The PDK used here is ASAP7 with modified .lib files: the timing, capacitance and power values were changed, while the .lef, .gds and wire RC files are unchanged. All results below are for the modified .lib, and differ from what the original PDK gives.

===== config.mk =====
export PLATFORM = asap7
export DESIGN_NAME = instr_fetch_unit
export DESIGN_NICKNAME = d
export VERILOG_FILES = /design/src/rtl/rv_pkg.sv /design/src/rtl/imm_gen.sv /design/src/rtl/instr_fetch_unit.sv
export SDC_FILE = /design/constraint.sdc
export NUM_CORES = 1
export LEC_CHECK = 0
export BUFFER_PORTS_ARGS = -buffer_cell BUFx2_ASAP7_75t_R
export CAP_MARGIN = 10
export CELL_PAD_IN_SITES_DETAIL_PLACEMENT = 0
export CELL_PAD_IN_SITES_GLOBAL_PLACEMENT = 1
export CORE_MARGIN = 2.5
export CORE_UTILIZATION = 32
export CORNER = WC
export CTS_CLUSTER_DIAMETER = 40
export DETAILED_ROUTE_END_ITERATION = 10
export PLACE_DENSITY_LB_ADDON = 0.1
export REMOVE_ABC_BUFFERS = 1
export SYNTH_ARGS = -nofsm -noshare
export SYNTH_HDL_FRONTEND = slang
export SYNTH_SLANG_ARGS = --single-unit
export WC_NLDM_LIB_FILES = /design/modified/asap7sc7p5t_AO_RVT_SS_nldm_211120.lib /design/modified/asap7sc7p5t_INVBUF_RVT_SS_nldm_220122.lib /design/modified/asap7sc7p5t_OA_RVT_SS_nldm_211120.lib /design/modified/asap7sc7p5t_SIMPLE_RVT_SS_nldm_211120.lib /design/modified/asap7sc7p5t_SEQ_RVT_SS_nldm_220123.lib

===== constraint.sdc =====
# times in ps, capacitances in fF
create_clock -name clk -period 290 [get_ports clk]
set_clock_uncertainty 10 [all_clocks]
set_input_delay 43.5 -clock clk [delete_from_list [all_inputs] [get_ports clk]]
set_output_delay 43.5 -clock clk [all_outputs]
set_load 5 [all_outputs]

===== src/rtl/rv_pkg.sv =====
// Shared RV32I definitions: opcode constants, the canonical NOP and the fetch FSM state type.
package rv_pkg;

  localparam int unsigned XLEN_DEFAULT = 32;

  localparam logic [6:0]  OPC_OP_IMM = 7'b0010011;
  localparam logic [6:0]  OPC_OP     = 7'b0110011;
  localparam logic [6:0]  OPC_LUI    = 7'b0110111;

  localparam logic [31:0] NOP_INSN   = 32'h0000_0013;

  typedef enum logic [1:0] {
    IDLE = 2'd0,
    REQ  = 2'd1,
    WAIT = 2'd2
  } fetch_state_e;

endpackage


===== src/rtl/imm_gen.sv =====
// Immediate generator: I-type and U-type immediates from a raw instruction word.
module imm_gen
  import rv_pkg::*;
(
  input  logic [31:0] ir,
  output logic [31:0] imm_i,
  output logic [31:0] imm_u
);

  always_comb begin
    imm_i = {{20{ir[31]}}, ir[31:20]};
    imm_u = {ir[31:12], 12'b0};
  end

endmodule


===== src/rtl/instr_fetch_unit.sv =====
// Instruction-fetch responder: owns PC/IR, runs the imem req/gnt/rvalid handshake
// with a WAIT timeout, and exposes decoded instruction fields to the control unit.
module instr_fetch_unit
  import rv_pkg::*;
#(
  parameter int unsigned XLEN     = 32,
  parameter logic [31:0] RESET_PC = 32'h0000_0000,
  parameter int unsigned TIMEOUT  = 15
) (
  input  logic            clk,
  input  logic            rst_n,
  input  logic            fetch_req,
  output logic            busy,
  output logic            fetch_done,
  output logic            fetch_err,
  output logic            imem_req,
  output logic [XLEN-1:0] imem_addr,
  input  logic            imem_gnt,
  input  logic            imem_rvalid,
  input  logic [XLEN-1:0] imem_rdata,
  output logic [XLEN-1:0] pc,
  output logic [XLEN-1:0] ir,
  output logic [6:0]      opcode,
  output logic [2:0]      funct3,
  output logic [6:0]      funct7,
  output logic [4:0]      rd,
  output logic [4:0]      rs1,
  output logic [4:0]      rs2,
  output logic [XLEN-1:0] imm_i,
  output logic [XLEN-1:0] imm_u
);

  localparam int unsigned CNT_W    = $clog2(TIMEOUT + 1);
  localparam logic [CNT_W-1:0] CNT_LAST = CNT_W'(TIMEOUT - 1);

  fetch_state_e     state_q, state_d;
  logic [XLEN-1:0]  pc_q, pc_d;
  logic [XLEN-1:0]  ir_q, ir_d;
  logic [CNT_W-1:0] cnt_q, cnt_d;
  logic             done_q, done_d;
  logic             err_q, err_d;

  // State and data registers
  always_ff @(posedge clk or negedge rst_n) begin
    if (!rst_n) begin
      state_q <= IDLE;
      pc_q    <= RESET_PC;
      ir_q    <= NOP_INSN;
      cnt_q   <= '0;
      done_q  <= 1'b0;
      err_q   <= 1'b0;
    end else begin
      state_q <= state_d;
      pc_q    <= pc_d;
      ir_q    <= ir_d;
      cnt_q   <= cnt_d;
      done_q  <= done_d;
      err_q   <= err_d;
    end
  end

  // Next-state logic; rvalid only matters in WAIT, so late responses fall on the floor
  always_comb begin
    state_d = state_q;
    pc_d    = pc_q;
    ir_d    = ir_q;
    cnt_d   = cnt_q;
    done_d  = 1'b0;
    err_d   = 1'b0;
    case (state_q)
      IDLE: begin
        if (fetch_req) state_d = REQ;
      end
      REQ: begin
        if (imem_gnt) begin
          state_d = WAIT;
          cnt_d   = '0;
        end
      end
      WAIT: begin
        if (imem_rvalid) begin
          ir_d    = imem_rdata;
          pc_d    = pc_q + XLEN'(4);
          done_d  = 1'b1;
          state_d = IDLE;
        end else if (cnt_q == CNT_LAST) begin
          err_d   = 1'b1;
          state_d = IDLE;
        end else begin
          cnt_d   = cnt_q + CNT_W'(1);
        end
      end
      default: state_d = IDLE;
    endcase
  end

  assign busy       = (state_q != IDLE);
  assign imem_req   = (state_q == REQ);
  assign imem_addr  = pc_q;
  assign fetch_done = done_q;
  assign fetch_err  = err_q;
  assign pc         = pc_q;
  assign ir         = ir_q;

  assign opcode = ir_q[6:0];
  assign rd     = ir_q[11:7];
  assign funct3 = ir_q[14:12];
  assign rs1    = ir_q[19:15];
  assign rs2    = ir_q[24:20];
  assign funct7 = ir_q[31:25];

  imm_gen u_imm_gen (
    .ir    (ir_q),
    .imm_i (imm_i),
    .imm_u (imm_u)
  );

endmodule


===== asap7_excerpts/config.mk =====
# From asap7/config.mk (excerpt)
# A value set with ?= is a default, which the design's own settings replace.
export DONT_USE_CELLS          = *x1p*_ASAP7* *xp*_ASAP7*
export DONT_USE_CELLS          += SDF* ICG*
export PLACE_DENSITY ?= 0.60
export MIN_ROUTING_LAYER       ?= M2
export MIN_CLK_ROUTING_LAYER   ?= M4
export MAX_ROUTING_LAYER       ?= M7

===== asap7_excerpts/tech.lef =====
# From asap7/lef/asap7_tech_1x_201209.lef (excerpt)
LAYER M1
  TYPE ROUTING ;
  DIRECTION VERTICAL ;
  PITCH 0.036 ;
  WIDTH 0.018 ;
END M1
LAYER M2
  TYPE ROUTING ;
  DIRECTION HORIZONTAL ;
  WIDTH 0.018 ;
  PITCH 0.045 0.036 ;
END M2
LAYER M3
  TYPE ROUTING ;
  DIRECTION VERTICAL ;
  PITCH 0.036 ;
  WIDTH 0.018 ;
END M3
LAYER M4
  TYPE ROUTING ;
  DIRECTION HORIZONTAL ;
  PITCH 0.048 ;
  WIDTH 0.024 ;
END M4
LAYER M5
  TYPE ROUTING ;
  DIRECTION VERTICAL ;
  PITCH 0.048 ;
  WIDTH 0.024 ;
END M5
LAYER M6
  TYPE ROUTING ;
  DIRECTION HORIZONTAL ;
  PITCH 0.064 ;
  WIDTH 0.032 ;
END M6
LAYER M7
  TYPE ROUTING ;
  DIRECTION VERTICAL ;
  PITCH 0.064 ;
  WIDTH 0.032 ;
  TYPE ROUTING ;
  DIRECTION VERTICAL ;
END M7
# From asap7/lef/asap7sc7p5t_28_R_1x_220121a.lef (excerpt)
SITE asap7sc7p5t
  CLASS CORE ;
  SIZE 0.054 BY 0.270 ;
END asap7sc7p5t

===== asap7_excerpts/setRC.tcl =====
# From asap7/setRC.tcl (excerpt)
# kohm/um and fF/um, for estimates until the routed wires are extracted.
set_layer_rc -layer M2 -resistance 4.62311E-02 -capacitance 1.84542E-01
set_layer_rc -layer M3 -resistance 3.63251E-02 -capacitance 1.53955E-01
set_layer_rc -layer M4 -resistance 2.03083E-02 -capacitance 1.89434E-01
set_layer_rc -layer M5 -resistance 1.93005E-02 -capacitance 1.71593E-01
set_layer_rc -layer M6 -resistance 1.18619E-02 -capacitance 1.76146E-01
set_layer_rc -layer M7 -resistance 1.25311E-02 -capacitance 1.47030E-01
set_wire_rc -signal -resistance 3.23151E-02 -capacitance 1.73323E-01
set_wire_rc -clock -resistance 5.13971E-02 -capacitance 1.44549E-01

===== asap7_excerpts/modified/cells.lib =====
/* Modified .lib (not the original ASAP7 values) */
/* Excerpt of the modified library that the flow read. Cells: for some kinds of gate, the type with
   the most instances after synthesis of run 1. It also covers part of the worst setup path after
   synthesis of run 1. Some of that path's arcs have their delay table, with only the index points
   near the path's slews and loads. Of an arc's conditions, only those that set its delay on the
   path are kept. Further tables are examples, with their first few index points only. Units and
   nominal conditions, the same in each file, are given once. Other cells, attributes and tables are
   omitted. */
/* /design/modified/asap7sc7p5t_AO_RVT_SS_nldm_211120.lib (modified) */
library (asap7sc7p5t_AO_RVT_SS_nldm_211120) {
  delay_model : table_lookup;
  capacitive_load_unit (1,ff);
  leakage_power_unit : "1pW";
  time_unit : "1ps";
  voltage_unit : "1V";
  nom_voltage : 0.63;
  lu_table_template (delay_template_7x7_x1) {
    variable_1 : input_net_transition;
    variable_2 : total_output_net_capacitance;
  }
  cell (AO21x1_ASAP7_75t_R) {
    area : 0.08748;
    leakage_power () {
      value : 1404.1;
    }
    pin (Y) {
      direction : output;
      function : "(A1 * A2) + (B)";
      timing () {
        related_pin : "A1";
        timing_sense : positive_unate;
        timing_type : combinational;
        cell_rise (delay_template_7x7_x1) {
          index_1 ("5, 10");
          index_2 ("0.72, 1.44, 2.88");
          values ( \
            "18.8884, 22.9077, 30.3129", \
            "19.855, 23.8767, 31.2808" \
          );
        }
      }
    }
    pin (A1) {
      direction : input;
      capacitance : 0.540231;
      rise_capacitance : 0.540231;
      fall_capacitance : 0.532413;
    }
    pin (A2) {
      direction : input;
      capacitance : 0.554665;
      rise_capacitance : 0.554415;
      fall_capacitance : 0.554665;
    }
    pin (B) {
      direction : input;
      capacitance : 0.555598;
      rise_capacitance : 0.551608;
      fall_capacitance : 0.555598;
    }
  }
}
/* /design/modified/asap7sc7p5t_INVBUF_RVT_SS_nldm_220122.lib (modified) */
library (asap7sc7p5t_INVBUF_RVT_SS_nldm_211120) {
  lu_table_template (delay_template_7x7_x1) {
    variable_1 : input_net_transition;
    variable_2 : total_output_net_capacitance;
  }
  power_lut_template (power_template_7x7_x1) {
    variable_1 : input_transition_time;
    variable_2 : total_output_net_capacitance;
  }
  cell (BUFx2_ASAP7_75t_R) {
    area : 0.0729;
    leakage_power () {
      value : 1867.04;
    }
    pin (Y) {
      direction : output;
      function : "A";
      internal_power () {
        related_pin : "A";
        rise_power (power_template_7x7_x1) {
          index_1 ("5, 10");
          index_2 ("1.44, 2.88, 5.76");
          values ( \
            "0.22868, 0.239096, 0.247247", \
            "0.225518, 0.235585, 0.243823" \
          );
        }
      }
    }
    pin (A) {
      direction : input;
      capacitance : 0.541955;
      rise_capacitance : 0.541955;
      fall_capacitance : 0.541821;
    }
  }
  cell (BUFx6f_ASAP7_75t_R) {
    area : 0.1458;
    pin (Y) {
      direction : output;
      function : "A";
      timing () {
        related_pin : "A";
        timing_sense : positive_unate;
        timing_type : combinational;
        cell_fall (delay_template_7x7_x1) {
          index_1 ("10, 20");
          index_2 ("2.88, 5.76");
          values ( \
            "20.0068, 22.628", \
            "22.7585, 25.4321" \
          );
        }
      }
    }
    pin (A) {
      direction : input;
      capacitance : 1.19759;
      rise_capacitance : 1.19759;
      fall_capacitance : 1.19628;
    }
  }
  cell (INVx1_ASAP7_75t_R) {
    area : 0.04374;
    leakage_power () {
      value : 1152.67;
    }
    pin (Y) {
      direction : output;
      function : "!A";
      timing () {
        related_pin : "A";
        timing_sense : negative_unate;
        timing_type : combinational;
        cell_rise (delay_template_7x7_x1) {
          index_1 ("5, 10");
          index_2 ("0.72, 1.44, 2.88");
          values ( \
            "4.86865, 7.16542, 11.7006", \
            "5.7357, 8.0483, 12.5886" \
          );
        }
      }
    }
    pin (A) {
      direction : input;
      capacitance : 0.729245;
      rise_capacitance : 0.729245;
      fall_capacitance : 0.728421;
    }
  }
}
/* /design/modified/asap7sc7p5t_OA_RVT_SS_nldm_211120.lib (modified) */
library (asap7sc7p5t_OA_RVT_SS_nldm_211120) {
  lu_table_template (delay_template_7x7_x1) {
    variable_1 : input_net_transition;
    variable_2 : total_output_net_capacitance;
  }
  cell (OA21x2_ASAP7_75t_R) {
    area : 0.10206;
    leakage_power () {
      value : 2570.55;
    }
    pin (Y) {
      direction : output;
      function : "(A1 * B) + (A2 * B)";
      timing () {
        related_pin : "A1";
        timing_sense : positive_unate;
        timing_type : combinational;
        cell_rise (delay_template_7x7_x1) {
          index_1 ("5, 10, 20");
          index_2 ("1.44, 2.88");
          values ( \
            "25.0638, 29.8796", \
            "26.3346, 31.157", \
            "29.2, 33.9995" \
          );
        }
      }
    }
    pin (A1) {
      direction : input;
      capacitance : 0.523265;
      rise_capacitance : 0.518498;
      fall_capacitance : 0.523265;
    }
    pin (A2) {
      direction : input;
      capacitance : 0.553782;
      rise_capacitance : 0.553782;
      fall_capacitance : 0.552988;
    }
    pin (B) {
      direction : input;
      capacitance : 0.54224;
      rise_capacitance : 0.54224;
      fall_capacitance : 0.536058;
    }
  }
}
/* /design/modified/asap7sc7p5t_SIMPLE_RVT_SS_nldm_211120.lib (modified) */
library (asap7sc7p5t_SIMPLE_RVT_SS_nldm_211120) {
  lu_table_template (delay_template_7x7_x1) {
    variable_1 : input_net_transition;
    variable_2 : total_output_net_capacitance;
  }
  power_lut_template (power_template_7x7_x1) {
    variable_1 : input_transition_time;
    variable_2 : total_output_net_capacitance;
  }
  cell (AND2x2_ASAP7_75t_R) {
    area : 0.08748;
    leakage_power () {
      value : 1919.69;
    }
    pin (Y) {
      direction : output;
      function : "(A * B)";
      timing () {
        related_pin : "A";
        timing_sense : positive_unate;
        timing_type : combinational;
        cell_rise (delay_template_7x7_x1) {
          index_1 ("5, 10, 20");
          index_2 ("1.44, 2.88");
          values ( \
            "16.4323, 19.7272", \
            "17.2604, 20.5536", \
            "18.7816, 22.0646" \
          );
        }
      }
    }
    pin (A) {
      direction : input;
      capacitance : 0.451971;
      rise_capacitance : 0.451971;
      fall_capacitance : 0.441526;
    }
    pin (B) {
      direction : input;
      capacitance : 0.495292;
      rise_capacitance : 0.494787;
      fall_capacitance : 0.495292;
    }
  }
  cell (NAND2x1_ASAP7_75t_R) {
    area : 0.08748;
    leakage_power () {
      value : 1550.25;
    }
    pin (Y) {
      direction : output;
      function : "(!A) + (!B)";
      timing () {
        related_pin : "A";
        timing_sense : negative_unate;
        timing_type : combinational;
        cell_rise (delay_template_7x7_x1) {
          index_1 ("5, 10");
          index_2 ("0.72, 1.44");
          values ( \
            "13.2847, 17.497", \
            "14.7439, 18.9924" \
          );
        }
      }
    }
    pin (A) {
      direction : input;
      capacitance : 0.878654;
      rise_capacitance : 0.878654;
      fall_capacitance : 0.847799;
    }
    pin (B) {
      direction : input;
      capacitance : 0.878222;
      rise_capacitance : 0.878134;
      fall_capacitance : 0.878222;
    }
  }
  cell (NOR2x1_ASAP7_75t_R) {
    area : 0.08748;
    leakage_power () {
      value : 2177.57;
    }
    pin (Y) {
      direction : output;
      function : "(!A * !B)";
      timing () {
        related_pin : "A";
        timing_sense : negative_unate;
        timing_type : combinational;
        cell_rise (delay_template_7x7_x1) {
          index_1 ("5, 10");
          index_2 ("0.72, 1.44, 2.88");
          values ( \
            "8.64571, 11.5288, 17.232", \
            "9.65762, 12.5621, 18.2887" \
          );
        }
      }
    }
    pin (A) {
      direction : input;
      capacitance : 1.18466;
      rise_capacitance : 1.1505;
      fall_capacitance : 1.18466;
    }
    pin (B) {
      direction : input;
      capacitance : 1.20412;
      rise_capacitance : 1.20412;
      fall_capacitance : 1.20195;
    }
  }
  cell (OR3x1_ASAP7_75t_R) {
    area : 0.08748;
    leakage_power () {
      value : 1249.81;
    }
    pin (Y) {
      direction : output;
      function : "(A) + (B) + (C)";
    }
    pin (A) {
      direction : input;
      capacitance : 0.686474;
      rise_capacitance : 0.686474;
      fall_capacitance : 0.685549;
    }
    pin (B) {
      direction : input;
      capacitance : 0.638629;
      rise_capacitance : 0.630386;
      fall_capacitance : 0.638629;
    }
    pin (C) {
      direction : input;
      capacitance : 0.63928;
      rise_capacitance : 0.628112;
      fall_capacitance : 0.63928;
    }
  }
  cell (OR3x2_ASAP7_75t_R) {
    area : 0.10206;
    pin (Y) {
      direction : output;
      function : "(A) + (B) + (C)";
      timing () {
        related_pin : "B";
        timing_sense : positive_unate;
        timing_type : combinational;
        cell_fall (delay_template_7x7_x1) {
          index_1 ("40, 80, 160");
          index_2 ("1.44, 2.88");
          values ( \
            "34.5321, 38.1948", \
            "39.5291, 43.2246", \
            "46.8533, 50.6964" \
          );
        }
      }
    }
    pin (A) {
      direction : input;
      capacitance : 0.687175;
      rise_capacitance : 0.687175;
      fall_capacitance : 0.685972;
    }
    pin (B) {
      direction : input;
      capacitance : 0.63595;
      rise_capacitance : 0.627028;
      fall_capacitance : 0.63595;
    }
    pin (C) {
      direction : input;
      capacitance : 0.67287;
      rise_capacitance : 0.662278;
      fall_capacitance : 0.67287;
    }
  }
  cell (OR4x1_ASAP7_75t_R) {
    area : 0.10206;
    pin (Y) {
      direction : output;
      function : "(A) + (B) + (C) + (D)";
      timing () {
        related_pin : "D";
        timing_sense : positive_unate;
        timing_type : combinational;
        cell_fall (delay_template_7x7_x1) {
          index_1 ("20, 40, 80");
          index_2 ("0.72, 1.44, 2.88");
          values ( \
            "34.0318, 37.6331, 43.3873", \
            "35.8483, 39.4537, 45.2035", \
            "38.9731, 42.6245, 48.3952" \
          );
        }
      }
    }
    pin (A) {
      direction : input;
      capacitance : 0.692485;
      rise_capacitance : 0.692485;
      fall_capacitance : 0.688963;
    }
    pin (B) {
      direction : input;
      capacitance : 0.63735;
      rise_capacitance : 0.629351;
      fall_capacitance : 0.63735;
    }
    pin (C) {
      direction : input;
      capacitance : 0.632316;
      rise_capacitance : 0.622434;
      fall_capacitance : 0.632316;
    }
    pin (D) {
      direction : input;
      capacitance : 0.656183;
      rise_capacitance : 0.644114;
      fall_capacitance : 0.656183;
    }
  }
  cell (OR5x1_ASAP7_75t_R) {
    area : 0.11664;
    pin (Y) {
      direction : output;
      function : "(A) + (B) + (C) + (D) + (E)";
      timing () {
        related_pin : "E";
        timing_sense : positive_unate;
        timing_type : combinational;
        cell_fall (delay_template_7x7_x1) {
          index_1 ("10, 20, 40");
          index_2 ("0.72, 1.44");
          values ( \
            "40.9271, 44.9707", \
            "42.0166, 46.053", \
            "43.7741, 47.8084" \
          );
        }
      }
    }
    pin (A) {
      direction : input;
      capacitance : 0.603822;
      rise_capacitance : 0.603822;
      fall_capacitance : 0.60122;
    }
    pin (B) {
      direction : input;
      capacitance : 0.543424;
      rise_capacitance : 0.535629;
      fall_capacitance : 0.543424;
    }
    pin (C) {
      direction : input;
      capacitance : 0.541493;
      rise_capacitance : 0.531345;
      fall_capacitance : 0.541493;
    }
    pin (D) {
      direction : input;
      capacitance : 0.543092;
      rise_capacitance : 0.53114;
      fall_capacitance : 0.543092;
    }
    pin (E) {
      direction : input;
      capacitance : 0.589587;
      rise_capacitance : 0.576399;
      fall_capacitance : 0.589587;
    }
  }
  cell (OR5x2_ASAP7_75t_R) {
    area : 0.13122;
    pin (Y) {
      direction : output;
      function : "(A) + (B) + (C) + (D) + (E)";
      timing () {
        related_pin : "E";
        timing_sense : positive_unate;
        timing_type : combinational;
        cell_fall (delay_template_7x7_x1) {
          index_1 ("5, 10, 20");
          index_2 ("1.44, 2.88");
          values ( \
            "49.3576, 53.999", \
            "50.0702, 54.7165", \
            "51.1802, 55.8222" \
          );
        }
      }
    }
    pin (A) {
      direction : input;
      capacitance : 0.602972;
      rise_capacitance : 0.602972;
      fall_capacitance : 0.594201;
    }
    pin (B) {
      direction : input;
      capacitance : 0.540091;
      rise_capacitance : 0.535628;
      fall_capacitance : 0.540091;
    }
    pin (C) {
      direction : input;
      capacitance : 0.538026;
      rise_capacitance : 0.531044;
      fall_capacitance : 0.538026;
    }
    pin (D) {
      direction : input;
      capacitance : 0.540956;
      rise_capacitance : 0.531569;
      fall_capacitance : 0.540956;
    }
    pin (E) {
      direction : input;
      capacitance : 0.588151;
      rise_capacitance : 0.575799;
      fall_capacitance : 0.588151;
    }
  }
  cell (TIEHIx1_ASAP7_75t_R) {
    area : 0.04374;
    leakage_power () {
      value : 1.53479;
    }
    pin (H) {
      direction : output;
      function : "1";
    }
  }
  cell (XNOR2x1_ASAP7_75t_R) {
    area : 0.17496;
    pin (Y) {
      direction : output;
      function : "(A * B) + (!A * !B)";
      timing () {
        related_pin : "B";
        timing_sense : negative_unate;
        timing_type : combinational;
        when : "!A";
        cell_rise (delay_template_7x7_x1) {
          index_1 ("10, 20, 40");
          index_2 ("0.72, 1.44");
          values ( \
            "10.1208, 13.0968", \
            "11.7266, 14.7028", \
            "14.2891, 17.7196" \
          );
        }
      }
    }
    pin (A) {
      direction : input;
      capacitance : 1.50455;
      rise_capacitance : 1.49164;
      fall_capacitance : 1.50455;
    }
    pin (B) {
      direction : input;
      capacitance : 1.51407;
      rise_capacitance : 1.50785;
      fall_capacitance : 1.51407;
    }
  }
  cell (XNOR2x2_ASAP7_75t_R) {
    area : 0.16038;
    leakage_power () {
      value : 4788.74;
    }
    pin (Y) {
      direction : output;
      function : "(A * B) + (!A * !B)";
      internal_power () {
        related_pin : "B";
        when : "!A";
        rise_power (power_template_7x7_x1) {
          index_1 ("5, 10");
          index_2 ("1.44, 2.88");
          values ( \
            "0.470632, 0.477347", \
            "0.466326, 0.472899" \
          );
        }
      }
    }
    pin (A) {
      direction : input;
      capacitance : 0.974366;
      rise_capacitance : 0.973487;
      fall_capacitance : 0.974366;
    }
    pin (B) {
      direction : input;
      capacitance : 0.927494;
      rise_capacitance : 0.927494;
      fall_capacitance : 0.83554;
    }
  }
}
/* /design/modified/asap7sc7p5t_SEQ_RVT_SS_nldm_220123.lib (modified) */
library (asap7sc7p5t_SEQ_RVT_SS_nldm_220123) {
  lu_table_template (delay_template_7x7) {
    variable_1 : input_net_transition;
    variable_2 : total_output_net_capacitance;
  }
  power_lut_template (passive_power_template_7x1) {
    variable_1 : input_transition_time;
  }
  cell (DFFASRHQNx1_ASAP7_75t_R) {
    area : 0.37908;
    leakage_power () {
      value : 4845.31;
    }
    pin (QN) {
      direction : output;
      function : "IQN";
      timing () {
        related_pin : "CLK";
        timing_sense : non_unate;
        timing_type : rising_edge;
        cell_fall (delay_template_7x7) {
          index_1 ("5, 10");
          index_2 ("1.44, 2.88, 5.76");
          values ( \
            "66.3768, 76.8816, 92.0886", \
            "67.7482, 78.255, 93.4516" \
          );
        }
      }
    }
    pin (CLK) {
      direction : input;
      capacitance : 0.442662;
      rise_capacitance : 0.442662;
      fall_capacitance : 0.442064;
      internal_power () {
        when : "(!D * !RESETN * !SETN * !QN)";
        rise_power (passive_power_template_7x1) {
          index_1 ("5, 10");
          values ( \
            "0.256844, 0.254942" \
          );
        }
      }
    }
    pin (D) {
      direction : input;
      capacitance : 0.538367;
      rise_capacitance : 0.538367;
      fall_capacitance : 0.532127;
    }
    pin (RESETN) {
      direction : input;
      capacitance : 0.718106;
      rise_capacitance : 0.718106;
      fall_capacitance : 0.715087;
    }
    pin (SETN) {
      direction : input;
      capacitance : 1.04694;
      rise_capacitance : 1.04694;
      fall_capacitance : 1.04642;
    }
    ff (IQN,IQNN) {
      clear : "!SETN";
      clocked_on : "CLK";
      next_state : "!D";
      preset : "!RESETN";
    }
  }
}

Results with the modified .lib:
The excerpt's cells in the synthesized netlist of run 1:

Cells by type
* BUFx2: count 138, area 10.060 um^2
* INVx1: count 72, area 3.149 um^2
* DFFASRHQNx1: count 70, area 26.536 um^2
* AND2x2: count 35, area 3.062 um^2
* AO21x1: count 33, area 2.887 um^2
* XNOR2x2: count 27, area 4.330 um^2
* OR3x1: count 18, area 1.575 um^2
* OR4x1: count 10, area 1.021 um^2
* OR5x1: count 7, area 0.816 um^2
* OA21x2: count 4, area 0.408 um^2
* XNOR2x1: count 3, area 0.525 um^2
* NOR2x1: count 3, area 0.262 um^2
* OR5x2: count 2, area 0.262 um^2
* BUFx6f: count 1, area 0.146 um^2
* OR3x2: count 1, area 0.102 um^2
* NAND2x1: count 1, area 0.087 um^2
* TIEHIx1: count 1, area 0.044 um^2
* other types (8): count 19, area 1.910 um^2
* all cells: count 445, area 57.183 um^2

Worst setup path after synthesis of run 1, arc by arc:

Ideal clock, no wire load.

* path kind: register to register
* clock arrival at the launching flip-flop: 0.0 ps

Arcs
* DFFASRHQNx1: arc CLK -> QN, edges rise -> fall, input transition 0.0 ps, load capacitance 3.19 fF, cell delay 77.2 ps, output arrival 77.2 ps
* OR3x2: arc B -> Y, edges fall -> fall, input transition 46.7 ps, load capacitance 2.50 fF, cell delay 38.1 ps, output arrival 115.2 ps
* OR5x1: arc E -> Y, edges fall -> fall, input transition 16.5 ps, load capacitance 1.20 fF, cell delay 44.3 ps, output arrival 159.5 ps
* BUFx6f: arc A -> Y, edges fall -> fall, input transition 18.0 ps, load capacitance 5.67 fF, cell delay 24.8 ps, output arrival 184.3 ps
* OR5x2: arc E -> Y, edges fall -> fall, input transition 13.3 ps, load capacitance 2.69 fF, cell delay 54.5 ps, output arrival 238.8 ps
* OR4x1: arc D -> Y, edges fall -> fall, input transition 22.9 ps, load capacitance 1.51 fF, cell delay 38.2 ps, output arrival 277.0 ps
* XNOR2x1: arc B -> Y, edges fall -> rise, input transition 17.7 ps, load capacitance 0.54 fF, cell delay 10.6 ps, output arrival 287.6 ps

* data arrival time: 287.6 ps
* data required time: 254.1 ps
* path slack: -33.5 ps

Results with the modified .lib:
==> out/qor.json, run 1 <==
{
  "run_status": {
    "run_status": "finished, violations left",
    "failing_checks": "setup timing"
  },
  "timing": {
    "worst_slew_pin_slew_ps": 128,
    "hold_viol": 0,
    "max_slew_margin_pct": 59.9,
    "finalCritPeriodShare_pct": 105,
    "fin_crit_ps": 304,
    "worst_setup_margin_ps": -14.1,
    "pins_over_slew_limit": 0,
    "setup-violations-final": 11,
    "rsz0062_at_grt": "true",
    "achievable-frequency_mhz": 3290
  },
  "floorplan": {
    "die_width_um": 18.4,
    "start_util_pct": 33.2,
    "die_h_um": 18.4,
    "num_io_pins": 233,
    "placeableCoreArea_um2": 172,
    "die-area_um2": 337,
    "core.rowCount": 48
  },
  "drt": {
    "dr.max_layer_used": "M5",
    "postRouteWirelength_um": 1730,
    "m4RoutedLength_um": 270,
    "routed-wl-m3_um": 675,
    "antenna_violating_nets_post_route": 0,
    "drt-m2-wl_um": 669,
    "detail_route.iter0.violations": 59,
    "detail_route.drc_violations": 0,
    "detailed_route_wire_length_per_cell_um": 2.18,
    "post_detailed_route_via_to_cell_ratio": 5.49,
    "detailedRoute.firstPassIterationCount": 4,
    "vias_after_detailed_routing": 4363
  },
  "worst_setup_path": {
    "crit_fanout": 6,
    "setup.worst_path.start": "imem_addr[4]$_DFFE_PN0P_",
    "worstSetupStartpointType": "flop",
    "reg2reg_from": "imem_addr[4]$_DFFE_PN0P_",
    "worstSetupPathType": "reg -> reg",
    "reg2reg_depth": 5,
    "timing.reg2reg.setup_slack_ps": -14,
    "timing.rr.end": "imem_addr[26]$_DFFE_PN0P_",
    "cp.required_ps": 328,
    "cp_data_arrival_time_ps": 342,
    "timing.critical_path.to_type": "flop"
  },
  "clock_network": {
    "clockRootBuffer": "BUFx4_ASAP7_75t_R",
    "clkSlewWorstSetupHoldPaths_ps": 24,
    "tritoncts.num_buffers": 9,
    "htree_num_levels": 3,
    "cts_num_sinks": 70,
    "cts_tree": "done",
    "max-clock-path-buffers": 2,
    "insertion_delay_ps": 70
  },
  "cells_and_area": {
    "final_cell_area_um2": 76.9,
    "n_antenna_cell": 0,
    "flow.area_growth_from_synthesis_pct": 34.4,
    "drive_above_1_share_pct": 55.7,
    "finalNetCount": 736
  },
  "pwr": {
    "p_leak_nw": 844,
    "worst_vdd_ir_mv": 4.33,
    "power_density_mw_per_mm2": 22300,
    "totalPowerFinal_mw": 1.71
  },
  "synth": {
    "synth_largest_type_area_fraction_pct": 46.4,
    "yosys_warn_count": 1,
    "asyncSetResetFlopFracSynth_pct": 100,
    "synth_cell_type_count": 25,
    "yosysSeqAreaShare_pct": 46.4,
    "post_synth_most_frequent_cells": "BUFx2_ASAP7_75t_R (138), INVx1_ASAP7_75t_R (72), DFFASRHQNx1_ASAP7_75t_R (70)",
    "ys_dominant_reg_cell": "DFFASRHQNx1_ASAP7_75t_R",
    "syn_area_um2": 57.2,
    "synth_top_cell_by_area": "DFFASRHQNx1_ASAP7_75t_R",
    "library_cell_with_the_highest_instance_count_after_synthesis": "BUFx2_ASAP7_75t_R",
    "yosys_register_bits": 70,
    "ys_top_cells_by_area": "DFFASRHQNx1_ASAP7_75t_R (46%), BUFx2_ASAP7_75t_R (18%), XNOR2x2_ASAP7_75t_R (7.6%)",
    "synthesis.area_per_instance_um2": 0.129,
    "post_synth_inst_count": 445
  },
  "placed_design": {
    "hpwlAfterDp_um": 1420,
    "portBuffers": 216,
    "gp_routability_congestion": 0.517,
    "placedInstanceArea_um2": 72.2
  },
  "grt": {
    "pin_count_of_the_biggest_net_entering_global_routing": 34,
    "first_global_vias": 4253,
    "first_pass_grt_wire_length_um": 2580,
    "grt_util_all_layers_pct": 6.11,
    "gr-total-overflow": 0
  },
  "hold_path": {
    "hp-class": "in -> async"
  },
  "run": {
    "max_cap_viol_count": 0
  }
}
## registers in the layout (all words and copies together), names as in the netlist
signal,flops
ir,32
imem_addr,30
cnt_q,4
state_q,2
fetch_done,1
fetch_err,1
## placed cells by master, fill, tap and decap left out, types with 3 or more instances in the layout
cell	synthesis	routed
AND2x2_ASAP7_75t_R	35	35
AO21x1_ASAP7_75t_R	33	33
BUFx5_ASAP7_75t_R	0	4
XNOR2x2_ASAP7_75t_R	27	27
NOR2x1_ASAP7_75t_R	3	3
OA21x2_ASAP7_75t_R	4	4
INVx1_ASAP7_75t_R	72	71
BUFx3_ASAP7_75t_R	0	18
TIEHIx1_ASAP7_75t_R	1	70
OR4x2_ASAP7_75t_R	4	4
OR4x1_ASAP7_75t_R	10	10
OR3x1_ASAP7_75t_R	18	18
OR5x1_ASAP7_75t_R	7	7
TIELOx1_ASAP7_75t_R	1	16
XNOR2x1_ASAP7_75t_R	3	3
BUFx2_ASAP7_75t_R	138	275
OR2x2_ASAP7_75t_R	5	5
DFFASRHQNx1_ASAP7_75t_R	70	70
BUFx4_ASAP7_75t_R	0	9
AND3x1_ASAP7_75t_R	4	4
## metal layers
layer / GRT usage (%) / up-vias
M7: 0 / -
M6: 0 / 0
M5: 2.84 / 0
M4: 5.00 / 108
M3: 10.1 / 300
M2: 12.6 / 2296
M1: - / 1659
## worst max-delay path by stage
stage / endpoint / depth (start not counted)
floorplan: ir[31]$_DFFE_PN0P_ / 2
global placement: imem_addr[30]$_DFFE_PN0P_ / 5
detailed placement: imem_addr[30]$_DFFE_PN0P_ / 5
CTS: imem_addr[26]$_DFFE_PN0P_ / 5
global route: imem_addr[26]$_DFFE_PN0P_ / 5
finish: imem_addr[26]$_DFFE_PN0P_ / 5
## cell type report
class	instances	area [µm²]
fillers	942	95.3
inverters	72	3.16
multi-input cells	162	17.2
flip-flops and latches	70	26.5
well taps	96	2.80
clock buffers	11	1.06
repair buffers	298	22.3
tie cells	86	3.76
## kinds of logic after synthesis
| group | after synthesis | synth area share (%) |
|---|---|---|
| buf+inv | 211 | 23.4 |
| compound gates | 40 | 6.37 |
| other cells | 2 | 0.153 |
| xor+xnor | 30 | 8.49 |
| simple gates | 92 | 15.2 |
| flops | 70 | 46.4 |
## power by group
part,switching (mW),internal [mW]
Clock,0.0690,0.0821
Combinational,0.643,0.508
Sequential,0.0353,0.374
## stage by stage
stage | instances | setup TNS (ps) | hold slack [ps] | worst slack [ps] | util [%]
after global placement | 740 | -91.2 | 55.5 | -17.9 | 41.9
after global routing | 795 | -141 | 6.81 | -17.9 | 44.6
after CTS | 791 | -98.3 | 6.98 | -16.8 | 44.3
after detailed placement | 740 | -94.3 | 56.6 | -18.8 | 41.9
final | 795 | -77.2 | 9.62 | -14.1 | 44.6
after floorplan | 390 | -6750 | 1.80 | -265 | -
## critical path, stage by stage (launching register included)
cell and delay [ps]:
DFFASRHQNx1_ASAP7_75t_R 75, OR4x1_ASAP7_75t_R 35, OR5x1_ASAP7_75t_R 55, BUFx3_ASAP7_75t_R 30, OR5x2_ASAP7_75t_R 48, XNOR2x2_ASAP7_75t_R 27
## repair_timing
item                       CTS  global route
resized for setup            5            17
hold endpoints to repair    59             0
pin swaps                   11             3
setup buffers                2             4
setup endpoints to repair   40            30
hold buffers                38             0
Note: power is estimated with default switching activity, not from simulation.
==> run 2: changes to the inputs <==
--- a/config.mk
+++ b/config.mk
@@ -14,8 +14,9 @@
 export CORNER = WC
 export CTS_CLUSTER_DIAMETER = 40
 export DETAILED_ROUTE_END_ITERATION = 10
-export PLACE_DENSITY_LB_ADDON = 0.1
+export PLACE_DENSITY_LB_ADDON = 0.25
 export REMOVE_ABC_BUFFERS = 1
+export SETUP_SLACK_MARGIN = 2.0
 export SYNTH_ARGS = -nofsm -noshare
 export SYNTH_HDL_FRONTEND = slang
 export SYNTH_SLANG_ARGS = --single-unit
Results with the modified .lib:
==> run 2 against run 1 <==
The flow still finishes with violations (setup timing). Worst setup slack got worse by 3.9 ps. Die area unchanged. Utilization increased by 1.1 points. Cell count increased by 0.75%. Largest power group unchanged. Via count increased by 0.96%. Clock power increased by 54%. Critical path type unchanged. Highest routed layer unchanged. Cell area increased by 2.5%.
==> out/qor.json, run 2 (synthesis gave the netlist of run 1 again) <==
{
  "grt": {
    "global_route.peak_usage_layer": "M2",
    "gr-total-overflow": {"value": 0, "change": "unchanged"},
    "grtUsagem3": {"value": 10.1, "unit": "%", "change": "+0.035 points"},
    "pin_count_of_the_biggest_net_entering_global_routing": {"value": 34, "change": "unchanged"},
    "gr-usage-m4": {"value": 5.08, "unit": "%", "change": "+0.080 points"},
    "first_pass_grt_wire_length": {"value": 2530, "unit": "µm", "change": "-1.9%"},
    "first_global_vias": {"value": 4131, "change": "-2.9%"},
    "grt_util_all_layers": {"value": 6.00, "unit": "%", "change": "-0.11 points"},
    "groute.layer.m2.usage": {"value": 12.2, "unit": "%", "change": "-0.36 points"}
  },
  "run": {
    "max_cap_viol_count": {"value": 0, "change": "unchanged"}
  },
  "drt": {
    "antenna_violating_nets_post_route": {"value": 0, "change": "unchanged"},
    "drt-m2-wl": {"value": 641, "unit": "µm", "change": "-4.2%"},
    "postRouteWirelength": {"value": 1720, "unit": "µm", "change": "-0.52%"},
    "routed-wl-m3": {"value": 694, "unit": "µm", "change": "+2.8%"},
    "vias_after_detailed_routing": {"value": 4405, "change": "+0.96%"},
    "detailed_route_wire_length_per_cell": {"value": 2.15, "unit": "µm", "change": "-1.3%"},
    "detail_route.drc_violations": {"value": 0, "change": "unchanged"},
    "m4RoutedLength": {"value": 286, "unit": "µm", "change": "+5.9%"},
    "detailedRoute.firstPassIterationCount": {"value": 3, "change": "-1"},
    "post_detailed_route_via_to_cell_ratio": {"value": 5.50, "change": "+0.21%"},
    "detail_route.iter0.violations": {"value": 58, "change": "-1.7%"}
  },
  "cells_and_area": {
    "final_cell_area": {"value": 78.8, "unit": "µm²", "change": "+2.5%"},
    "finalNetCount": {"value": 738, "change": "+0.27%"},
    "largest_register_ffs": {"value": 32, "change": "unchanged"},
    "layout.cells.most_common": "BUFx2_ASAP7_75t_R",
    "drive_above_1_share": {"value": 56.3, "unit": "%", "change": "+0.66 points"},
    "multi_input_area": {"value": 17.3, "unit": "µm²", "change": "+0.42%"},
    "area.sequential": {"value": 26.5, "unit": "µm²", "change": "unchanged"},
    "layout_common_cells": "BUFx2_ASAP7_75t_R (255), INVx1_ASAP7_75t_R (70), DFFASRHQNx1_ASAP7_75t_R (70), TIEHIx1_ASAP7_75t_R (70), BUFx3_ASAP7_75t_R (37)",
    "flow.area_growth_from_synthesis_pct": 37.8,
    "n_antenna_cell": {"value": 0, "change": "unchanged"},
    "filler_cell_count": {"value": 904, "change": "-4.0%"},
    "post_route_core_utilization": {"value": 45.8, "unit": "%", "change": "+1.1 points"}
  },
  "worst_setup_path": {
    "worstSetupStartpointType": "flop",
    "crit_fanout": {"value": 7, "change": "+1"},
    "crit_buf_inv": {"value": 0, "change": "-1"},
    "timing.critical_path.to_type": "flop",
    "crit_chain": "OR4x1 -> OR5x2 -> OR4x2 -> OR5x1 -> XNOR2x1",
    "cell_class_contributing_the_biggest_share_of_worst_path_delay": "simple AND/OR/NAND/NOR gates",
    "slowest_delay": {"value": 77, "unit": "ps", "change": "+2 ps"},
    "worstSetupPathType": "reg -> reg",
    "cp_data_arrival_time": {"value": 346, "unit": "ps", "change": "+4 ps"},
    "slowest_stage": "DFFASRHQNx1_ASAP7_75t_R",
    "cp.required": {"value": 328, "unit": "ps", "change": "about the same"}
  },
  "pwr": {
    "p_leak": {"value": 896, "unit": "nW", "change": "+6.1%"},
    "power_density": {"value": 23200, "unit": "mW/mm²", "change": "+4.0%"},
    "worst_vdd_ir": {"value": 6.11, "unit": "mV", "change": "+41%"},
    "totalPowerFinal": {"value": 1.82, "unit": "mW", "change": "+6.6%"}
  },
  "clock_network": {
    "clockRootBuffer": "BUFx4_ASAP7_75t_R",
    "max-clock-path-buffers": {"value": 2, "change": "unchanged"},
    "tritoncts.num_buffers": {"value": 9, "change": "unchanged"},
    "clkSlewWorstSetupHoldPaths": {"value": 28, "unit": "ps", "change": "+4 ps"},
    "htree_num_levels": {"value": 3, "change": "unchanged"},
    "cts_tree": "done",
    "insertion_delay": {"value": 71, "unit": "ps", "change": "about the same"},
    "cts_num_sinks": {"value": 70, "change": "unchanged"}
  },
  "timing": {
    "max_slew_margin": {"value": 62.7, "unit": "%", "change": "+2.8 points"},
    "finalCritPeriodShare": {"value": 106, "unit": "%", "change": "+1.4 points"},
    "worst_setup_margin": {"value": -18.0, "unit": "ps", "change": "-3.93 ps"},
    "fin_crit": {"value": 308, "unit": "ps", "change": "+3.93 ps"},
    "pins_over_slew_limit": {"value": 0, "change": "unchanged"},
    "rsz0062_at_grt": "true",
    "achievable-frequency": {"value": 3250, "unit": "MHz", "change": "-1.3%"},
    "setup-violations-final": {"value": 19, "change": "+8"},
    "worst_slew_pin_slew": {"value": 119, "unit": "ps", "change": "-9.01 ps"},
    "fin_hold_ws": {"value": 9.16, "unit": "ps", "change": "-0.451 ps"},
    "hold_viol": {"value": 0, "change": "unchanged"}
  },
  "hold_path": {
    "hp-class": "in -> async"
  },
  "placed_design": {
    "gp_routability_congestion": {"value": 0.528, "change": "+2.2%"},
    "placedInstanceArea": {"value": 72.2, "unit": "µm²", "change": "unchanged"},
    "portBuffers": {"value": 216, "change": "unchanged"},
    "hpwlAfterDp": {"value": 1400, "unit": "µm", "change": "-1.8%"}
  },
  "floorplan": {
    "num_io_pins": {"value": 233, "change": "unchanged"},
    "die_width": {"value": 18.4, "unit": "µm", "change": "unchanged"},
    "core.rowCount": {"value": 48, "change": "unchanged"},
    "start_util": {"value": 33.2, "unit": "%", "change": "unchanged"},
    "die-area": {"value": 337, "unit": "µm²", "change": "unchanged"},
    "die_h": {"value": 18.4, "unit": "µm", "change": "unchanged"},
    "placeableCoreArea": {"value": 172, "unit": "µm²", "change": "unchanged"}
  },
  "run_status": {
    "failing_checks": "setup timing",
    "run_status": "finished, violations left"
  }
}
## run 2: changes by cell type in the layout (fill, tap and decap cells not counted), sizes merged
cell,delta
BUF,+5
INV,+1
## run 2: what timing repair did
| action | in CTS | in global routing |
|---|---|---|
| setup buffers | 5 | 3 |
| endpoints found under the hold margin | 58 | 0 |
| gates resized for setup | 17 | 38 |
| pin swaps | 17 | 15 |
| setup endpoints to repair | 57 | 57 |
| hold buffers | 38 | 0 |
## run 2: routing by layer
| layer | vias up | share of wire [%] |
|---|---|---|
| M1 | 1668 | - |
| M2 | 2297 | 37 |
| M3 | 333 | 40 |
| M4 | 107 | 17 |
| M5 | 0 | 5.9 |
| M6 | 0 | 0 |
| M7 | - | 0 |
## run 2: where the power goes
| part | internal [mW] | switching (mW) | total [mW] |
|---|---|---|---|
| clock network | 0.155 | 0.0783 | 0.233 |
| registers | 0.373 | 0.0361 | 0.409 |
| logic | 0.535 | 0.646 | 1.18 |
## run 2: path summary, 6_finish.rpt
kind,start,to,cells past startpoint,slack (ps)
hold / removal,rst_n,ir[0]$_DFFE_PN1P_,4,9
max in group asynchronous,rst_n,imem_addr[29]$_DFFE_PN0P_,5,166
min in group clk,fetch_req,state_q[0]$_DFFE_PN0P_,4,17
hold reg to reg,cnt_q[3]$_DFFE_PN0P_,fetch_err$_DFF_PN0_,2,56
setup / recovery,imem_addr[2]$_DFFE_PN0P_,imem_addr[31]$_DFFE_PN0P_,5,-18
setup reg to reg,imem_addr[2]$_DFFE_PN0P_,imem_addr[31]$_DFFE_PN0P_,5,-18
## run 2: layout make-up
class | instances | share of cell area, %
flip-flops and latches | 70 | 33.7
repair buffers | 300 | 29.6
multi-input cells | 162 | 21.9
tie cells | 86 | 4.78
inverters | 72 | 4.03
well taps | 96 | 3.55
clock buffers | 14 | 2.37
clock inverters | 1 | 0.0740
## run 2: worst min-delay path, cell delays in order
cell	delay [ps]
BUFx2_ASAP7_75t_R	15
BUFx2_ASAP7_75t_R	18
BUFx2_ASAP7_75t_R	18
BUFx3_ASAP7_75t_R	27
## run 2: per-stage QoR
| step | setup TNS [ps] | setup slack, ps | std cells |
|---|---|---|---|
| finish | -182 | -18.0 | 801 |
| global route | -324 | -23.3 | 801 |
| CTS | -252 | -20.2 | 798 |
| detailed placement | -183 | -19.6 | 740 |
| global placement | -137 | -16.0 | 740 |
| floorplan | -6750 | -265 | 390 |
==> run 3: changes to the inputs <==
--- a/config.mk
+++ b/config.mk
@@ -5,15 +5,15 @@
 export SDC_FILE = /design/constraint.sdc
 export NUM_CORES = 1
 export LEC_CHECK = 0
-export BUFFER_PORTS_ARGS = -buffer_cell BUFx2_ASAP7_75t_R
 export CAP_MARGIN = 10
 export CELL_PAD_IN_SITES_DETAIL_PLACEMENT = 0
 export CELL_PAD_IN_SITES_GLOBAL_PLACEMENT = 1
 export CORE_MARGIN = 2.5
-export CORE_UTILIZATION = 32
+export CORE_UTILIZATION = 47
 export CORNER = WC
 export CTS_CLUSTER_DIAMETER = 40
 export DETAILED_ROUTE_END_ITERATION = 10
+export DONT_BUFFER_PORTS = 1
 export PLACE_DENSITY_LB_ADDON = 0.25
 export REMOVE_ABC_BUFFERS = 1
 export SETUP_SLACK_MARGIN = 2.0
==> constraint.sdc (replaced) <==
# times in ps, capacitances in fF
create_clock -name clk -period 320 [get_ports clk]
set_clock_uncertainty 10 [all_clocks]
set_input_delay 48 -clock clk [delete_from_list [all_inputs] [get_ports clk]]
set_output_delay 48 -clock clk [all_outputs]
set_load 5 [all_outputs]
Results with the modified .lib:
==> run 3 against run 2 <==
Worst setup slack improved by 28 ps. Cell area shrank 22%. Die area decreased by 24%. Critical path type unchanged. Fmax decreased by 0.70%. Count of clock-buffer cells in the layout is 1 lower. Largest power group unchanged. Total power decreased by 29%. Critical path depth unchanged. The flow now finishes without violations. Wire length fell by 31%.
==> out/qor.json, run 3 (synthesis gave the netlist of run 1 again) <==
{
  "clock_network": {
    "insertion_delay": {"value": 70, "unit": "ps", "change": "about the same"},
    "max-clock-path-buffers": {"value": 2, "change": "unchanged"},
    "cts_tree": "done",
    "clkSlewWorstSetupHoldPaths": {"value": 26, "unit": "ps", "change": "-2 ps"},
    "clockRootBuffer": "BUFx4_ASAP7_75t_R",
    "cts_num_sinks": {"value": 70, "change": "unchanged"},
    "tritoncts.num_buffers": {"value": 9, "change": "unchanged"},
    "htree_num_levels": {"value": 3, "change": "unchanged"}
  },
  "pwr": {
    "total_switching_power": {"value": 0.616, "unit": "mW", "change": "-19%"},
    "power_frac_clock": {"value": 15.1, "unit": "%", "change": "+2.3 points"},
    "totalPowerFinal": {"value": 1.29, "unit": "mW", "change": "-29%"},
    "worst_vdd_ir": {"value": 15.6, "unit": "mV", "change": "+160%"},
    "power_frac_seq": {"value": 28.9, "unit": "%", "change": "+6.5 points"},
    "sw_frac_of_total": {"value": 47.8, "unit": "%", "change": "+6.1 points"},
    "power_density": {"value": 21000, "unit": "mW/mm²", "change": "-9.5%"},
    "internal-power": {"value": 0.672, "unit": "mW", "change": "-37%"},
    "combinationalPowerShare": {"value": 56.0, "unit": "%", "change": "-8.8 points"},
    "p_leak": {"value": 629, "unit": "nW", "change": "-30%"}
  },
  "drt": {
    "antenna_violating_nets_post_route": {"value": 0, "change": "unchanged"},
    "detail_route.iter0.violations": {"value": 99, "change": "+71%"},
    "postRouteWirelength": {"value": 1190, "unit": "µm", "change": "-31%"},
    "post_detailed_route_via_to_cell_ratio": {"value": 6.04, "change": "+9.8%"},
    "detailed_route_wire_length_per_cell": {"value": 2.10, "unit": "µm", "change": "-2.7%"},
    "detail_route.drc_violations": {"value": 0, "change": "unchanged"},
    "detailedRoute.firstPassIterationCount": {"value": 2, "change": "-1"},
    "vias_after_detailed_routing": {"value": 3430, "change": "-22%"}
  },
  "cells_and_area": {
    "layout.cells.non_filler": {"value": 568, "change": "-29%"},
    "finalNetCount": {"value": 520, "change": "-30%"},
    "multi_input_area": {"value": 17.2, "unit": "µm²", "change": "-0.34%"},
    "largest_register_ffs": {"value": 32, "change": "unchanged"},
    "n_antenna_cell": {"value": 0, "change": "unchanged"},
    "area.sequential": {"value": 26.5, "unit": "µm²", "change": "unchanged"},
    "layout.cells.most_common": "BUFx2_ASAP7_75t_R",
    "drive_above_1_share": {"value": 36.7, "unit": "%", "change": "-20 points"},
    "layout_common_cells": "BUFx2_ASAP7_75t_R (72), INVx1_ASAP7_75t_R (71), DFFASRHQNx1_ASAP7_75t_R (70), TIEHIx1_ASAP7_75t_R (70), AND2x2_ASAP7_75t_R (35)",
    "flow.area_growth_from_synthesis_pct": 7.52,
    "filler_cell_count": {"value": 634, "change": "-30%"}
  },
  "timing": {
    "setup-violations-final": {"value": 0, "change": "-19"},
    "worst_slew_pin_slew": {"value": 158, "unit": "ps", "change": "+39.0 ps"},
    "fin_hold_ws": {"value": 3.33, "unit": "ps", "change": "-5.84 ps"},
    "achievable-frequency": {"value": 3220, "unit": "MHz", "change": "-0.70%"},
    "fin_crit": {"value": 310, "unit": "ps", "change": "+2.18 ps"},
    "pins_over_slew_limit": {"value": 0, "change": "unchanged"},
    "finalCritPeriodShare": {"value": 96.9, "unit": "%", "change": "-9.3 points"},
    "hold_viol": {"value": 0, "change": "unchanged"},
    "rsz0062_at_grt": "true",
    "max_slew_margin": {"value": 50.5, "unit": "%", "change": "-12 points"}
  },
  "placed_design": {
    "gp_routability_congestion": {"value": 0.506, "change": "-4.2%"},
    "placed_cells_incl_taps": {"value": 500, "change": "-32%"},
    "hpwlAfterDp": {"value": 914, "unit": "µm", "change": "-35%"},
    "portBuffers": {"value": 0, "change": "-100%"}
  },
  "grt": {
    "first_pass_grt_wire_length": {"value": 1770, "unit": "µm", "change": "-30%"},
    "grt_util_all_layers": {"value": 5.38, "unit": "%", "change": "-0.62 points"},
    "gr-total-overflow": {"value": 0, "change": "unchanged"},
    "first_global_vias": {"value": 3093, "change": "-25%"},
    "pin_count_of_the_biggest_net_entering_global_routing": {"value": 71, "change": "+110%"}
  },
  "floorplan": {
    "start_util": {"value": 48.3, "unit": "%", "change": "+15 points"},
    "placeableCoreArea": {"value": 118, "unit": "µm²", "change": "-31%"},
    "die-area": {"value": 257, "unit": "µm²", "change": "-24%"},
    "core.rowCount": {"value": 40, "change": "-17%"},
    "num_io_pins": {"value": 233, "change": "unchanged"},
    "die_h": {"value": 16.0, "unit": "µm", "change": "-13%"},
    "die_width": {"value": 16.0, "unit": "µm", "change": "-13%"}
  },
  "worst_setup_path": {
    "reg2reg_from": "imem_addr[4]$_DFFE_PN0P_",
    "cp.required": {"value": 357, "unit": "ps", "change": "+29 ps"},
    "worstSetupStartpointType": "flop",
    "crit_fanout": {"value": 7, "change": "unchanged"},
    "setup.worst_path.start": "imem_addr[4]$_DFFE_PN0P_",
    "timing.critical_path.to_type": "flop",
    "worstSetupPathType": "reg -> reg",
    "cp_data_arrival_time": {"value": 347, "unit": "ps", "change": "about the same"}
  },
  "hold_path": {
    "hp-class": "in -> async"
  },
  "run": {
    "max_cap_viol_count": {"value": 0, "change": "unchanged"}
  },
  "run_status": {
    "run_status": "finished clean"
  }
}
[run 3: what timing repair did]
action	in CTS	in global routing
hold buffers	39	11
setup buffers	0	2
endpoints found under the setup margin	0	3
hold endpoints to repair	108	11
[run 3: routing by layer]
metal / up-vias / routed length [µm] / global-route usage (%) / part of all wire (%)
M1: 1234 / - / - / -
M2: 1773 / 471 / 11.7 / 40
M3: 273 / 486 / 9.21 / 41
M4: 150 / 164 / 3.75 / 14
M5: 0 / 67 / 1.94 / 5.6
M6: 0 / 0 / 0 / 0
M7: - / 0 / 0 / 0
[run 3: cell type report]
cell class	instances	area share (%)
multi-input cells	162	28.0
clock inverters	3	0.308
flip-flops and latches	70	43.2
clock buffers	13	2.63
tie cells	86	6.12
inverters	72	5.17
well taps	80	3.79
repair buffers	82	10.8
[run 3: critical path, cell delays in order (launching register included)]
cell and delay (ps):
DFFASRHQNx1_ASAP7_75t_R 77, OR4x1_ASAP7_75t_R 35, OR5x2_ASAP7_75t_R 61, OR5x2_ASAP7_75t_R 53
OR4x1_ASAP7_75t_R 38, XNOR2x1_ASAP7_75t_R 12
[run 3: power by group through the flow]
stage	Sequential [mW]	Clock, mW	Combinational (mW)
after global placement	0.377	0	0.706
final	0.373	0.195	0.722
after detailed placement	0.378	0	0.708
after floorplan	0.385	0	0.548
after CTS	0.373	0.198	0.726
after global routing	0.377	0.206	0.747
[run 3: metrics by stage]
step | instance area (µm²) | TNS [ps] | setup WS (ps) | util [%]
2_1_floorplan | 50.7 | -4937 | -235 | -
4_1_cts | 60.5 | 0 | 3.77 | 51.1
3_3_place_gp | 55.8 | 0 | 10.1 | 47.1
6_report | 61.5 | 0 | 9.78 | 51.9
5_1_grt | 61.5 | 0 | 1.63 | 51.9
3_5_place_dp | 55.8 | 0 | 6.33 | 47.1
[run 3: worst paths after layout]
kind	to	slack, ps	depth (start not counted)
max in group asynchronous	ir[1]$_DFFE_PN1P_	241	2
min in group clk	ir[15]$_DFFE_PN0P_	5	3
worst max-delay path	imem_addr[30]$_DFFE_PN0P_	10	5
worst min-delay path	ir[10]$_DFFE_PN0P_	3	2
worst max register to register	imem_addr[30]$_DFFE_PN0P_	10	5
worst min register to register	fetch_err$_DFF_PN0_	56	1
